## config.mk

```make
export PLATFORM = ihp-sg13g2
export DESIGN_NAME = ball_motion_flat
export DESIGN_NICKNAME = d
export VERILOG_FILES = /design/src/rtl/ball_motion_if.sv /design/src/rtl/ball_motion.sv /design/src/flat_wrapper.sv
export SDC_FILE = /design/constraint.sdc
export NUM_CORES = 1
export LEC_CHECK = 0
export BUFFER_PORTS_ARGS = -buffer_cell sg13g2_buf_2
export CAP_MARGIN = 20
export CELL_PAD_IN_SITES_DETAIL_PLACEMENT = 2
export CELL_PAD_IN_SITES_GLOBAL_PLACEMENT = 2
export CORE_MARGIN = 18
export CORE_UTILIZATION = 25
export CTS_CLUSTER_DIAMETER = 120
export DETAILED_ROUTE_END_ITERATION = 7
export PLACE_DENSITY = 0.54
export SLEW_MARGIN = 20
export SYNTH_ARGS = -nofsm -noshare
export SYNTH_HDL_FRONTEND = slang
export SYNTH_SLANG_ARGS = --single-unit
```

## constraint.sdc

```tcl
create_clock -name clk -period 3.8 [get_ports clk]
set_input_delay 0.57 -clock clk [delete_from_list [all_inputs] [get_ports clk]]
set_output_delay 0.57 -clock clk [all_outputs]
set_load 0.02 [all_outputs]
```

## src/rtl/ball_motion_if.sv

```systemverilog
// Per-ball bus: frame/collision/cue/pocket controls in, position/velocity/status out.
interface ball_motion_if;
   logic               startOfFrame;
   logic               collisionOccurred;
   logic signed [10:0] velXIn, velYIn;
   logic               strike;
   logic signed [10:0] strikeVelX, strikeVelY;
   logic               pocketDR;
   logic               respawn;
   logic signed [10:0] topLeftX, topLeftY;
   logic signed [10:0] velX, velY;
   logic               ballMoving;
   logic               ballPocketed;

   modport master (
      output startOfFrame, collisionOccurred, velXIn, velYIn,
             strike, strikeVelX, strikeVelY, pocketDR, respawn,
      input  topLeftX, topLeftY, velX, velY, ballMoving, ballPocketed
   );

   modport slave (
      input  startOfFrame, collisionOccurred, velXIn, velYIn,
             strike, strikeVelX, strikeVelY, pocketDR, respawn,
      output topLeftX, topLeftY, velX, velY, ballMoving, ballPocketed
   );
endinterface

```

## src/rtl/ball_motion.sv

```systemverilog
// One ball's fixed-point position/velocity: latches events mid-frame, applies them at startOfFrame.
// Optional velocity saturation on strike/collision load: BALL_MOTION_SPEED_CLAMP_EN.
module ball_motion #(
   parameter int INIT_X          = 320,
   parameter int INIT_Y          = 240,
   parameter int FRAC_BITS       = 4,
   parameter int FRICTION_PERIOD = 8,
   parameter int MAX_SPEED       = 256
) (
   input logic         clk,
   input logic         resetN,
   ball_motion_if.slave bus
);
   localparam int ACC_W = 11 + FRAC_BITS;
   localparam int FCW   = (FRICTION_PERIOD > 1) ? $clog2(FRICTION_PERIOD) : 1;
   localparam logic signed [ACC_W-1:0] INIT_AX = ACC_W'(INIT_X) << FRAC_BITS;
   localparam logic signed [ACC_W-1:0] INIT_AY = ACC_W'(INIT_Y) << FRAC_BITS;
   localparam logic [FCW-1:0]          FCNT_LAST = FCW'(FRICTION_PERIOD - 1);
`ifdef BALL_MOTION_SPEED_CLAMP_EN
   localparam bit CLAMP_EN = 1'b1;
`else
   localparam bit CLAMP_EN = 1'b0;
`endif

   typedef enum logic [1:0] {IDLE, MOVING, POCKETED} state_t;

   state_t                   state_q, state_d;
   logic signed [ACC_W-1:0]  accx_q, accy_q, accx_d, accy_d;
   logic signed [10:0]       velx_q, vely_q, velx_d, vely_d;
   logic [FCW-1:0]           fcnt_q, fcnt_d;
   logic                     col_q, stk_q, pkt_q, rsp_q;
   logic signed [10:0]       colx_q, coly_q, stkx_q, stky_q;
   logic                     ld_init;

   function automatic logic signed [10:0] load_vel(input logic signed [10:0] v);
      int vi;
      vi = int'(v);
      if (!CLAMP_EN)            return v;
      else if (vi > MAX_SPEED)  return 11'(MAX_SPEED);
      else if (vi < -MAX_SPEED) return 11'(-MAX_SPEED);
      else                      return v;
   endfunction

   function automatic logic signed [10:0] decay(input logic signed [10:0] v);
      if (v > 0)      return v - 11'sd1;
      else if (v < 0) return v + 11'sd1;
      else            return v;
   endfunction

   always_comb begin
      state_d = state_q;
      velx_d  = velx_q;
      vely_d  = vely_q;
      fcnt_d  = fcnt_q;
      ld_init = 1'b0;
      case (state_q)
         MOVING: begin
            if (pkt_q) begin
               state_d = POCKETED;
               velx_d  = '0;
               vely_d  = '0;
            end else if (col_q) begin
               velx_d = load_vel(colx_q);
               vely_d = load_vel(coly_q);
               fcnt_d = '0;
            end else if (fcnt_q == FCNT_LAST) begin
               velx_d = decay(velx_q);
               vely_d = decay(vely_q);
               fcnt_d = '0;
            end else begin
               fcnt_d = fcnt_q + 1'b1;
            end
         end
         IDLE: begin
            if (stk_q) begin
               velx_d = load_vel(stkx_q);
               vely_d = load_vel(stky_q);
               fcnt_d = '0;
            end
         end
         POCKETED: begin
            if (rsp_q) begin
               state_d = IDLE;
               ld_init = 1'b1;
               velx_d  = '0;
               vely_d  = '0;
            end
         end
         default: state_d = IDLE;
      endcase
      // Outside pocketing, motion status is purely "is the selected velocity nonzero".
      if (state_q == IDLE || (state_q == MOVING && !pkt_q))
         state_d = (velx_d != 0 || vely_d != 0) ? MOVING : IDLE;
      if (state_d != MOVING) fcnt_d = '0;

      if (ld_init) begin
         accx_d = INIT_AX;
         accy_d = INIT_AY;
      end else if (state_d == MOVING) begin
         accx_d = accx_q + {{FRAC_BITS{velx_d[10]}}, velx_d};
         accy_d = accy_q + {{FRAC_BITS{vely_d[10]}}, vely_d};
      end else begin
         accx_d = accx_q;
         accy_d = accy_q;
      end
   end

   always_ff @(posedge clk or negedge resetN) begin
      if (!resetN) begin
         state_q <= IDLE;
         accx_q  <= INIT_AX;
         accy_q  <= INIT_AY;
         velx_q  <= '0;
         vely_q  <= '0;
         fcnt_q  <= '0;
         col_q   <= 1'b0;
         colx_q  <= '0;
         coly_q  <= '0;
         stk_q   <= 1'b0;
         stkx_q  <= '0;
         stky_q  <= '0;
         pkt_q   <= 1'b0;
         rsp_q   <= 1'b0;
      end else begin
         // On the SOF cycle pending latches are consumed; a coincident event opens the next frame.
         if (bus.collisionOccurred && (bus.startOfFrame || !col_q)) begin
            colx_q <= bus.velXIn;
            coly_q <= bus.velYIn;
         end
         col_q <= bus.startOfFrame ? bus.collisionOccurred : (col_q | bus.collisionOccurred);

         if (bus.strike && state_q == IDLE && (bus.startOfFrame || !stk_q)) begin
            stkx_q <= bus.strikeVelX;
            stky_q <= bus.strikeVelY;
         end
         stk_q <= (bus.startOfFrame ? 1'b0 : stk_q) | (bus.strike && state_q == IDLE);

         pkt_q <= (bus.startOfFrame ? 1'b0 : pkt_q) | bus.pocketDR;
         rsp_q <= (bus.startOfFrame ? 1'b0 : rsp_q) | (bus.respawn && state_q == POCKETED);

         if (bus.startOfFrame) begin
            state_q <= state_d;
            velx_q  <= velx_d;
            vely_q  <= vely_d;
            accx_q  <= accx_d;
            accy_q  <= accy_d;
            fcnt_q  <= fcnt_d;
         end
      end
   end

   assign bus.topLeftX     = accx_q[FRAC_BITS +: 11];
   assign bus.topLeftY     = accy_q[FRAC_BITS +: 11];
   assign bus.velX         = velx_q;
   assign bus.velY         = vely_q;
   assign bus.ballMoving   = (state_q == MOVING);
   assign bus.ballPocketed = (state_q == POCKETED);
endmodule

```

## src/flat_wrapper.sv

```systemverilog
// flat-port wrapper written by rule: the top's interface ports become plain ports
module ball_motion_flat 
#(
   parameter int INIT_X          = 320,
   parameter int INIT_Y          = 240,
   parameter int FRAC_BITS       = 4,
   parameter int FRICTION_PERIOD = 8,
   parameter int MAX_SPEED       = 256
)
  (clk, resetN, bus_startOfFrame, bus_collisionOccurred, bus_velXIn, bus_velYIn, bus_strike, bus_strikeVelX, bus_strikeVelY, bus_pocketDR, bus_respawn, bus_topLeftX, bus_topLeftY, bus_velX, bus_velY, bus_ballMoving, bus_ballPocketed);
  ball_motion_if bus_i ();
  input logic clk;
  input logic resetN;
  input wire logic [$bits(bus_i.startOfFrame)-1:0] bus_startOfFrame;
  input wire logic [$bits(bus_i.collisionOccurred)-1:0] bus_collisionOccurred;
  input wire logic [$bits(bus_i.velXIn)-1:0] bus_velXIn;
  input wire logic [$bits(bus_i.velYIn)-1:0] bus_velYIn;
  input wire logic [$bits(bus_i.strike)-1:0] bus_strike;
  input wire logic [$bits(bus_i.strikeVelX)-1:0] bus_strikeVelX;
  input wire logic [$bits(bus_i.strikeVelY)-1:0] bus_strikeVelY;
  input wire logic [$bits(bus_i.pocketDR)-1:0] bus_pocketDR;
  input wire logic [$bits(bus_i.respawn)-1:0] bus_respawn;
  output wire logic [$bits(bus_i.topLeftX)-1:0] bus_topLeftX;
  output wire logic [$bits(bus_i.topLeftY)-1:0] bus_topLeftY;
  output wire logic [$bits(bus_i.velX)-1:0] bus_velX;
  output wire logic [$bits(bus_i.velY)-1:0] bus_velY;
  output wire logic [$bits(bus_i.ballMoving)-1:0] bus_ballMoving;
  output wire logic [$bits(bus_i.ballPocketed)-1:0] bus_ballPocketed;
  assign bus_i.startOfFrame = bus_startOfFrame;
  assign bus_i.collisionOccurred = bus_collisionOccurred;
  assign bus_i.velXIn = bus_velXIn;
  assign bus_i.velYIn = bus_velYIn;
  assign bus_i.strike = bus_strike;
  assign bus_i.strikeVelX = bus_strikeVelX;
  assign bus_i.strikeVelY = bus_strikeVelY;
  assign bus_i.pocketDR = bus_pocketDR;
  assign bus_i.respawn = bus_respawn;
  assign bus_topLeftX = bus_i.topLeftX;
  assign bus_topLeftY = bus_i.topLeftY;
  assign bus_velX = bus_i.velX;
  assign bus_velY = bus_i.velY;
  assign bus_ballMoving = bus_i.ballMoving;
  assign bus_ballPocketed = bus_i.ballPocketed;
  ball_motion #(.INIT_X(INIT_X), .INIT_Y(INIT_Y), .FRAC_BITS(FRAC_BITS), .FRICTION_PERIOD(FRICTION_PERIOD), .MAX_SPEED(MAX_SPEED)) u_core (.clk(clk), .resetN(resetN), .bus(bus_i));
endmodule
```

# --- Yosys cells after proc, flatten, opt, wreduce, memory -nomap -nowiden ---
# Cells that the tools add are included.
word_totals:
  ramBits: 0
  rom_bits: 0
  regBits: 105
  latch_bits: 0
  wordCells: 92
  output_inout_bits: 46
  n_memories: 0
op_classes:
  n_addsub: 7
  div_mod_pow: 0
  n_reduce_logical: 19
  n_shift: 0
  n_bitwise: 4
  n_eq_ne: 7
  mux: 37
  n_mul: 0
  magnitude_cmp: 4
ops:
  columns: ["op", "count"]
  rows:
  - ["11-bit 2-to-1 mux", 14]
  - ["11-bit case mux with 3 select lines", 2]
  - ["32-bit nonzero test", 2]
  - ["15-bit 2-to-1 mux", 4]
  - ["15-bit adder", 2]
  - ["11-bit by 2-bit adder with 11-bit output (second input constant)", 2]
  - ["11-bit by 1-bit greater-than comparator with 1-bit output (second input constant)", 2]
  - ["11-bit by 1-bit < comparator with 1-bit output (second input constant)", 2]
  - ["11-bit by 2-bit subtractor with 11-bit output (second input constant)", 2]
  - ["3-bit 2-to-1 mux", 5]
  - ["1-bit 2-to-1 mux", 7]
  - ["2-bit 2-to-1 mux", 3]
  - ["2-bit case mux with 3 select lines", 1]
  - ["3-bit case mux with 2 select lines", 1]
  - ["1-bit logical AND", 5]
  - ["2-bit by 1-bit == test with 1-bit output (second input constant)", 2]
  - ["1-bit logical OR", 4]
  - ["1-bit OR", 4]
  - ["4-bit AND reduction", 1]
  - ["3-bit by 1-bit adder with 3-bit output (second input constant)", 1]
  - ["3-bit == test (second input constant)", 1]
  - ["1-bit logical NOT", 3]
  - ["3-bit by 2-bit inequality test with 1-bit output (second input constant)", 1]
  - ["3-bit inequality test (second input constant)", 1]
  - ["6 further kinds", 6]

# --- Longest topological paths before layout ---
# Gate-level depths: netlist of the first run.
logic_depth:
  depth_word: 14
  ltp_mapped: 20

# --- Worst setup path before layout of the first run ---
# Ideal clock, no wire load.
synth_timing:
  kind: "reg2reg"
  start: "reg u_core.velx_q[3] (netlist: u_core.bus.velX[3])"
  end: "reg u_core.accx_q[10]"
  setup_ns: 0.128
  stages_incl_launch_ff: 19
  setup_slack_ns: 1.443
  synth_period_minus_slack_ns: 2.357
  path_buffers: 6
  arrival_time_ns: 2.229
  path_cell_list: "dfrbpq_1 buf_4 and4_1 buf_2 nand4_1 mux2_1 and2_1 a21o_1 a221oi_1 buf_2 nand2_1 nor4_2 or2_1 buf_2 and2_1 buf_2 buf_8 a21oi_1 o21ai_1"
synth_between:
  elab_chain_cells: 14
  word_cells_on_any_way: 22
  cone_classes: "add/sub: 3; order compare: 2; eq/ne: 1; mux: 12; reduce/logical: 4"
synth_lines:
  columns: ["item", "line", "source"]
  rows:
  - ["start: declaration", "ball_motion.sv:29", "logic signed [10:0] velx_q, vely_q, velx_d, vely_d;"]
  - ["start signal: assignment", "ball_motion.sv:143", "velx_q <= velx_d;"]
  - ["11-bit by 2-bit adder with 11-bit output / 11-bit by 1-bit < comparator with 1-bit output (equally long branches)", "ball_motion.sv:46", "else if (v < 0) return v + 11'sd1;"]
  - ["11-bit 2-to-1 mux", "ball_motion.sv:46", null]
  - ["11-bit 2-to-1 mux", "ball_motion.sv:45", "if (v > 0) return v - 11'sd1;"]
  - ["11-bit 2-to-1 mux", "ball_motion.sv:66", "end else if (fcnt_q == FCNT_LAST) begin"]
  - ["11-bit 2-to-1 mux", "ball_motion.sv:62", "end else if (col_q) begin"]
  - ["11-bit 2-to-1 mux", "ball_motion.sv:58", "if (pkt_q) begin"]
  - ["11-bit case mux with 3 select lines (*)", "ball_motion.sv:56", "case (state_q)"]
  - ["32-bit nonzero test", "ball_motion.sv:93", "state_d = (velx_d != 0 || vely_d != 0) ? MOVING : IDLE;"]
  - ["1-bit logical OR", "ball_motion.sv:93", null]
  - ["1-bit 2-to-1 mux", "ball_motion.sv:93", null]
  - ["2-bit 2-to-1 mux", "ball_motion.sv:92", "if (state_q == IDLE || (state_q == MOVING && !pkt_q))"]
  - ["2-bit by 1-bit == test with 1-bit output", "ball_motion.sv:99", "end else if (state_d == MOVING) begin"]
  - ["2-bit nonzero test (no source line)", null, null]
  - ["2-bit AND reduction (no source line)", null, null]
  - ["end signal: assignment", "ball_motion.sv:111", "accx_q <= INIT_AX;"]
  - ["end signal: assignment", "ball_motion.sv:145", "accx_q <= accx_d;"]
  - ["end: declaration", "ball_motion.sv:28", "logic signed [ACC_W-1:0] accx_q, accy_q, accx_d, accy_d;"]
# Mark *: on every way between the ends. The rest lies on a longest branch, timed or not. The select of a mux whose other input is x is not followed.
# A chain may end at the register's enable or synchronous reset.

# --- Worst setup path after layout of the first run ---
layout_timing:
  start: "reg u_core.state_q[1]"
  end: "reg u_core.accx_q[1]"
layout_between:
  elab_chain_cells: 9
  word_cells_on_any_way: 22
  cone_classes: "add/sub: 1; eq/ne: 3; mux: 10; reduce/logical: 8"
layout_lines:
  columns: ["item", "line", "source"]
  rows:
  - ["start: declaration", "ball_motion.sv:27", "state_t state_q, state_d;"]
  - ["start signal: assignment", "ball_motion.sv:142", "state_q <= state_d;"]
  - ["2-bit == test (tied with other cells)", "ball_motion.sv:56", null]
  - ["11-bit case mux with 3 select lines", "ball_motion.sv:56", null]
  - ["32-bit nonzero test", "ball_motion.sv:93", null]
  - ["1-bit logical OR", "ball_motion.sv:93", null]
  - ["1-bit 2-to-1 mux", "ball_motion.sv:93", null]
  - ["2-bit 2-to-1 mux", "ball_motion.sv:92", null]
  - ["2-bit by 1-bit == test with 1-bit output", "ball_motion.sv:99", null]
  - ["2-bit nonzero test (no source line)", null, null]
  - ["2-bit AND reduction (no source line)", null, null]
# Several ways; a longest one is shown, not always the timed one. The select of a mux whose other input is x is not followed.

==> summary.md, run 1 <==
| Metric | Value |
|---|---|
| Status | `finished, violations left` |
| Failing checks | `fanout limit` |
| Reg-to-Reg End | `u_core.accx_q[1]` |
| CP required | `approximately 4000 ps` |
| Fin. max-slew vios | `0` |
| Sink Count | `between 100 and 150` |
| HPWL Detailed | `between 20,000 and 30,000 um` |
| Yosys top cell area share | `38.66%` |
| Top Ports | `97` |
| Synth unique cells | `36` |
| Worst-Skew Late Latency | `about 300 ps` |
| CORE AREA | `between 50,000 and 60,000 um^2` |
| DR WL Metal4 | `~150 um` |
| Vias | `6,504` |
| DRT iter0 DRCs | `285` |
| Setup TNS | `0 ps` |
| Worst R2R Path Depth | `15` |
| Vias in the first global route | `7,320` |
| CTS buffer count | `17` |
| Port buffer count | `96` |
| Number of well taps | `0` |
| Clk slew on worst S/H paths | `~30 ps` |
| Post-CTS Setup Bufs | `0` |
| Reg2reg setup slack | `just under 400 ps` |
| H-tree Lvls | `4` |
| Wirelength per Cell | `~37 um` |
| Max-fanout violation count | `1` |
| Worst Hold Path Cells | `1` |
| Effective utilization at floorplan | `between 20% and 30%` |
| Syn-to-layout area delta | `8.292%` |
| Fin. Hold Viols | `0` |
| CP startpoint kind | `flop` |
| Power density cells | `approximately 410 nW/um^2` |
| Final Skew | `5.966 ps` |
| Vias/cell | `around 6.6` |
| Global-route wire length before repair | `approximately 56,000 um` |
| Post-Syn Area | `~13,000 um^2` |
| Critical path origin | `u_core.state_q[1]` |
| Final setup viols | `0` |
| Min-delay src | `u_core.accy_q[14]` |
| Synth cell count leaders | `dfrbpq_1 (105), o21ai_1 (89), buf_1 (77), nor2_1 (71), nand2_1 (67)` |
| Yosys Warn Count | `1` |
| Register area share after synthesis | `between 30% and 40%` |
| Crit Path Class | `flop to flop` |
| Nets | `approximately 1,000` |
| Placed instance count | `~960` |
| Critical R2R Launch | `u_core.state_q[1]` |
| Worst Hold Endpoint | `u_core.accy_q[14]` |
| Synth Register Bits | `between 100 and 150` |
| DIE AREA | `between 70,000 and 80,000 um^2` |
| CP arrival | `~3600 ps` |
| Post-Layout Cell Count | `981` |
| Placed Instance Area | `between 10,000 and 15,000 um^2` |
| Grt ovf | `0` |
| Share of post-route cells with drive strength above 1 | `roughly 13%` |
| Worst-margin pin slew | `497.3 ps` |
| Ant diodes | `0` |
| Fillers | `3,758` |
| WL final | `between 30,000 and 40,000 um` |
| Prevailing post-synth register cell | `dfrbpq_1` |
| Die W | `~270 um` |
| Drc violations | `0` |
| Tot GR Track Use | `6.818%` |
| Metal2 Wirelength | `20,110 um` |
| Syn Area/Cell | `14.85 um^2` |
| HP Class | `flop to flop` |
| Final instance area | `roughly 14,000 um^2` |
| Dominant cells by area after synthesis | `dfrbpq_1 (39%), mux2_1 (8.9%), o21ai_1 (6.1%), buf_1 (4.2%), nor2_1 (3.9%)` |
| Maxcap violations | `0` |
| Synth Instances | `around 900` |
| VDD IR max | `between 5 and 6 mV` |
| CTS Buffer Depth | `2` |
| Slew margin rel. | `80.17%` |
| Initial antenna violation count | `0` |
| Most frequent cell after synthesis | `dfrbpq_1` |
| Detailed Routing Iterations Pass 1 | `4` |
| Resize count post-CTS | `0` |
| Root Buffer | `buf_8` |
| Final core occ | `~28%` |
| Syn Nets | `about 950` |
| Pin count of the biggest net entering global routing | `17` |
| Metal3 wire length | `roughly 16,000 um` |
| ANT nets after route | `0` |
| Max Freq | `between 200 and 300 MHz` |
| Total power | `5.905 mW` |
| Synth area leader | `dfrbpq_1` |
| Hold Buf Count CTS | `0` |
| RSZ-0062 raised after global routing | `no` |
| RD Place Congestion | `between 0.4 and 0.5` |
| Crit path capture type | `flop` |
| Fin crit share | `around nine tenths` |
| CTS tree | `built` |
| Post-layout minimum cycle time | `3414 ps` |
| CP Max Fanout | `8` |
| LEAKAGE | `2403 nW` |
| FP Rows | `60` |
| Die H | `266.7 um` |
[worst max path at each step]
stage,end,slack (ps),depth (start not counted)
after global routing,u_core.accy_q[5],100,15
final,u_core.accx_q[1],390,15
after floorplan,u_core.accx_q[10],1440,18
after detailed placement,u_core.accx_q[1],400,15
after global placement,u_core.accx_q[3],450,15
after CTS,u_core.accy_q[5],370,15
[power by group]
group / internal, mW / total [mW] / switching, mW
clock: 0.636 / 1.00 / 0.362
combinational: 0.986 / 2.57 / 1.59
sequential: 2.05 / 2.33 / 0.287
[cells in the final DEF, fill, tap and decap left out, types with 8 or more instances in the layout]
cell,n
mux2_1,65
nor3_1,23
dfrbpq_1,105
a22oi_1,28
a221oi_1,25
nor2_1,71
a21oi_1,51
nand2b_1,14
buf_16,16
nor2b_1,12
a21o_1,23
xor2_1,8
nand2_1,67
nand4_1,14
buf_2,98
nor4_1,10
buf_1,83
nand3_1,27
xnor2_1,15
and2_1,41
o21ai_1,89
and3_1,9
inv_1,40
[through the flow]
| stage | setup WS [ps] | hold WS (ps) |
|---|---|---|
| after global routing | 98.47 | 316.2 |
| after floorplan | 1443 | 267.0 |
| final | 385.7 | 298.6 |
| after CTS | 372.3 | 302.6 |
| after global placement | 449.7 | 291.0 |
| after detailed placement | 395.9 | 292.9 |
[critical path, cell delays in order, from the launching register on]
cell      delay (ps)
dfrbpq_1         250
nand2b_2         140
buf_1            200
nor2_1           180
buf_1            180
a221oi_1         270
nand2b_1         230
nor3_1           300
nand4_1          200
nor4_2           340
or2_1            210
buf_1            190
and2_1           210
buf_1            220
o21ai_1          120
o21ai_1           50
[per-layer routing]
layer / GRT usage [%] / vias to the layer above / share of wire, %
Metal5: 0 / - / 0
Metal4: 0 / 0 / 0.40
Metal3: 11.12 / 37 / 45
Metal2: 16.73 / 3118 / 55
Metal1: - / 3349 / -
[area by class of cell]
cell class / count / area [um^2] / share of cell area (%)
sequential: 105 / 5144 / 35.70
inverter: 34 / 190.5 / 1.322
clock buffer: 17 / 749.3 / 5.201
clock inverter: 7 / 38.10 / 0.2644
timing repair buffer: 181 / 1491 / 10.35
multi-input combinational: 637 / 6795 / 47.16
[registers in the layout (all words and copies together), names as in the netlist]
signal / cells
u_core.fcnt_q: 3
u_core.rsp_q: 1
u_core.colx_q: 11
u_core.accy_q: 15
u_core.stky_q: 11
u_core.stk_q: 1
u_core.stkx_q: 11
u_core.col_q: 1
u_core.bus.velY: 11
u_core.bus.velX: 11
u_core.accx_q: 15
u_core.state_q: 2
u_core.pkt_q: 1
u_core.coly_q: 11
[cell families (layout without fill, tap and decap cells)]
kind of cell,Yosys count,count (layout),synth area share (%)
simple gates,333,333,22.94
xor+xnor,23,23,2.509
buf+inv,154,239,10.27
mux,65,65,8.865
flops,105,105,38.66
compound gates,216,216,16.75
No activity file was read; power rests on OpenSTA's default activity.
==> run 2, diff against run 1 <==
Settings changed: CORE_UTILIZATION 25 to 42, PLACE_DENSITY 0.54 to 0.86.
==> run 2 against run 1 <==
The run still ends with fanout limit unresolved; utilization is 19 points higher; combinational power hardly changed; die area fell by 36%.
==> summary.md, run 2 (same netlist as run 1, synthesis figures left out) <==
| Metric | Value |
|---|---|
| Wirelength per Cell | `~36 um` |
| Pin count of the biggest net entering global routing | `17` |
| Critical R2R Launch | `u_core.state_q[1]` |
| HPWL Detailed | `between 20,000 and 30,000 um` |
| Status | `finished, violations left` |
| RD Place Congestion | `0.4993` |
| CP required | `around 4000 ps` |
| Crit path to | `u_core.accy_q[7]` |
| Fin. max-slew vios | `0` |
| CP startpoint kind | `flop` |
| Slew margin rel. | `80.77%` |
| Family with the most delay on the worst path | `simple AND/OR/NAND/NOR gates` |
| Crit path capture type | `flop` |
| Stages on worst setup path | `18` |
| Die W | `~210 um` |
| LEAKAGE | `1088 nW` |
| Maxcap violations | `0` |
| Port buffer count | `96` |
| Grt ovf | `0` |
| Most frequent cells in the layout | `dfrbpq_1 (105), buf_2 (96), o21ai_1 (89)` |
| Min-delay src | `u_core.accy_q[14]` |
| Reg2reg setup slack | `400 ps` |
| Metal3 wire length | `about 15,000 um` |
| Root Buffer | `buf_8` |
| Effective utilization at floorplan | `43.08%` |
| CTS tree | `built` |
| Largest regs | `u_core.accx_q (15), u_core.accy_q (15)` |
| Ant diodes | `0` |
| Worst-Skew Late Latency | `~300 ps` |
| Slowest cell delay on critical path | `360 ps` |
| Worst-margin pin slew | `482.1 ps` |
| ANT nets after route | `0` |
| Tot GR Track Use | `10.33%` |
| Critical-path top delay cell | `nand3_1` |
| Post-route setup slack | `approximately 400 ps` |
| HP Class | `flop to flop` |
| Failing checks | `fanout limit` |
| P_int | `between 3 and 4 mW` |
| Seq. cell area | `between 5000 and 6000 um^2` |
| Die H | `between 200 and 250 um` |
| DR WL Metal4 | `around 1200 um` |
| Crit Path Class | `flop to flop` |
| Critical path origin | `u_core.state_q[1]` |
| CORE AREA | `slightly above 30,000 um^2` |
| Post-layout minimum cycle time | `3404 ps` |
| VDD IR max | `around 19 mV` |
| Clock share of power | `roughly 17%` |
| CP arrival | `between 3000 and 4000 ps` |
| Initial antenna violation count | `0` |
| Fin. Hold Viols | `0` |
| Worst path cell trace | `nand2b_2 -> buf_1 -> inv_4 -> nand2_1 -> buf_1 -> nor2_1 -> o21ai_1 -> nand3_1 -> nor3_1 -> nand4_1 -> nor4_2 -> or2_1 -> buf_1 -> buf_1 -> buf_1 -> nor2_1 -> o21ai_1 -> o21ai_1` |
| Vias | `around 6,800` |
| Buf/Inv on CP | `6` |
| Fillers | `just over 2,000` |
| Share of post-route cells with drive strength above 1 | `between 10% and 20%` |
| Resize count post-CTS | `0` |
| Multi-input logic area | `between 6000 and 7000 um^2` |
| RSZ-0062 raised after global routing | `no` |
| Worst Setup Slack post-DPL | `476.2 ps` |
| Power density cells | `just over 400 nW/um^2` |
| Vias in the first global route | `between 7,000 and 8,000` |
| Metal2 Wirelength | `19,060 um` |
| Top Ports | `just under 100` |
| Final Skew | `4.655 ps` |
| Post-CTS Setup Bufs | `0` |
| Vias/cell | `between 6 and 7` |
| DIE AREA | `approximately 46,000 um^2` |
| Sw Share | `a little under two fifths` |
| Max Freq | `293.7 MHz` |
| H-tree Lvls | `4` |
| Sw Pwr | `~2.2 mW` |
| Number of well taps | `0` |
| Power share of the combinational group | `between 40% and 50%` |
| CP Max Fanout | `8` |
| Hold Buf Count CTS | `0` |
| Final setup viols | `0` |
| FP Rows | `between 40 and 50` |
| CTS Buffer Depth | `2` |
| Fin crit share | `between 80% and 90%` |
| CTS buffer count | `17` |
| Nets | `between 1,000 and 1,500` |
| Commonest non-fill, non-tap cell in the layout | `dfrbpq_1` |
| Setup TNS | `0 ps` |
| WL final | `34,800 um` |
| Reg-to-Reg End | `u_core.accy_q[7]` |
| Drc violations | `0` |
| Max-fanout violation count | `1` |
| Most used cell, CP | `buf_1` |
| DRT iter0 DRCs | `around 480` |
| Syn-to-layout area delta | `7.991%` |
| Flop pwr share | `between 30 and 40%` |
| Clk slew on worst S/H paths | `roughly 30 ps` |
| Global-route wire length before repair | `about 54,000 um` |
| Worst R2R Path Depth | `18` |
| Detailed Routing Iterations Pass 1 | `5` |
| Sink Count | `105` |
[run 2: cell types whose count changed in the layout (fill, tap and decap cells not counted), sizes merged]
| cell | before | now |
|---|---|---|
| buf | 198 | 193 |
[run 2: worst min-delay path by stage]
| stage | cells past startpoint | slack [ps] | to |
|---|---|---|---|
| global route | 1 | 320 | u_core.accy_q[14] |
| detailed placement | 1 | 290 | u_core.accy_q[14] |
| global placement | 1 | 290 | u_core.accy_q[14] |
| floorplan | 1 | 270 | u_core.accy_q[14] |
| CTS | 1 | 300 | u_core.accy_q[14] |
| finish | 1 | 300 | u_core.accy_q[14] |
[run 2: per-layer routing]
layer   vias up  GRT usage [%]  share of wire [%]
Metal1     3347              -                  -
Metal2     3257          27.53                 55
Metal3      159          15.02                 42
Metal4        3         0.1643                3.3
Metal5        -              0              0.034
[run 2: final cells by class]
class                   count  share of cell area, %
multi-input cells         637                  47.29
clock inverters             7                 0.2652
inverters                  34                  1.326
clock buffers              17                  5.215
repair buffers            176                  10.10
flip-flops and latches    105                  35.80
[run 2: power groups by stage]
stage / Clock [mW] / Combinational [mW] / Sequential (mW)
floorplan: 0 / 2.00 / 2.23
finish: 0.972 / 2.56 / 2.33
global route: 1.03 / 2.83 / 2.38
CTS: 0.982 / 2.56 / 2.34
detailed placement: 0 / 2.53 / 2.34
global placement: 0 / 2.46 / 2.33
[run 2: per-stage QoR]
step	cell area, um^2	cells	hold WS [ps]	power [mW]	util [%]
6_report	14370	976	301.5	5.862	46.53
5_1_grt	14370	976	320.1	6.231	46.53
4_1_cts	14370	976	299.9	5.881	46.53
3_5_place_dp	13580	952	290.4	4.867	43.98
3_3_place_gp	13580	952	285.4	4.789	43.98
2_1_floorplan	13310	896	267.0	4.229	-
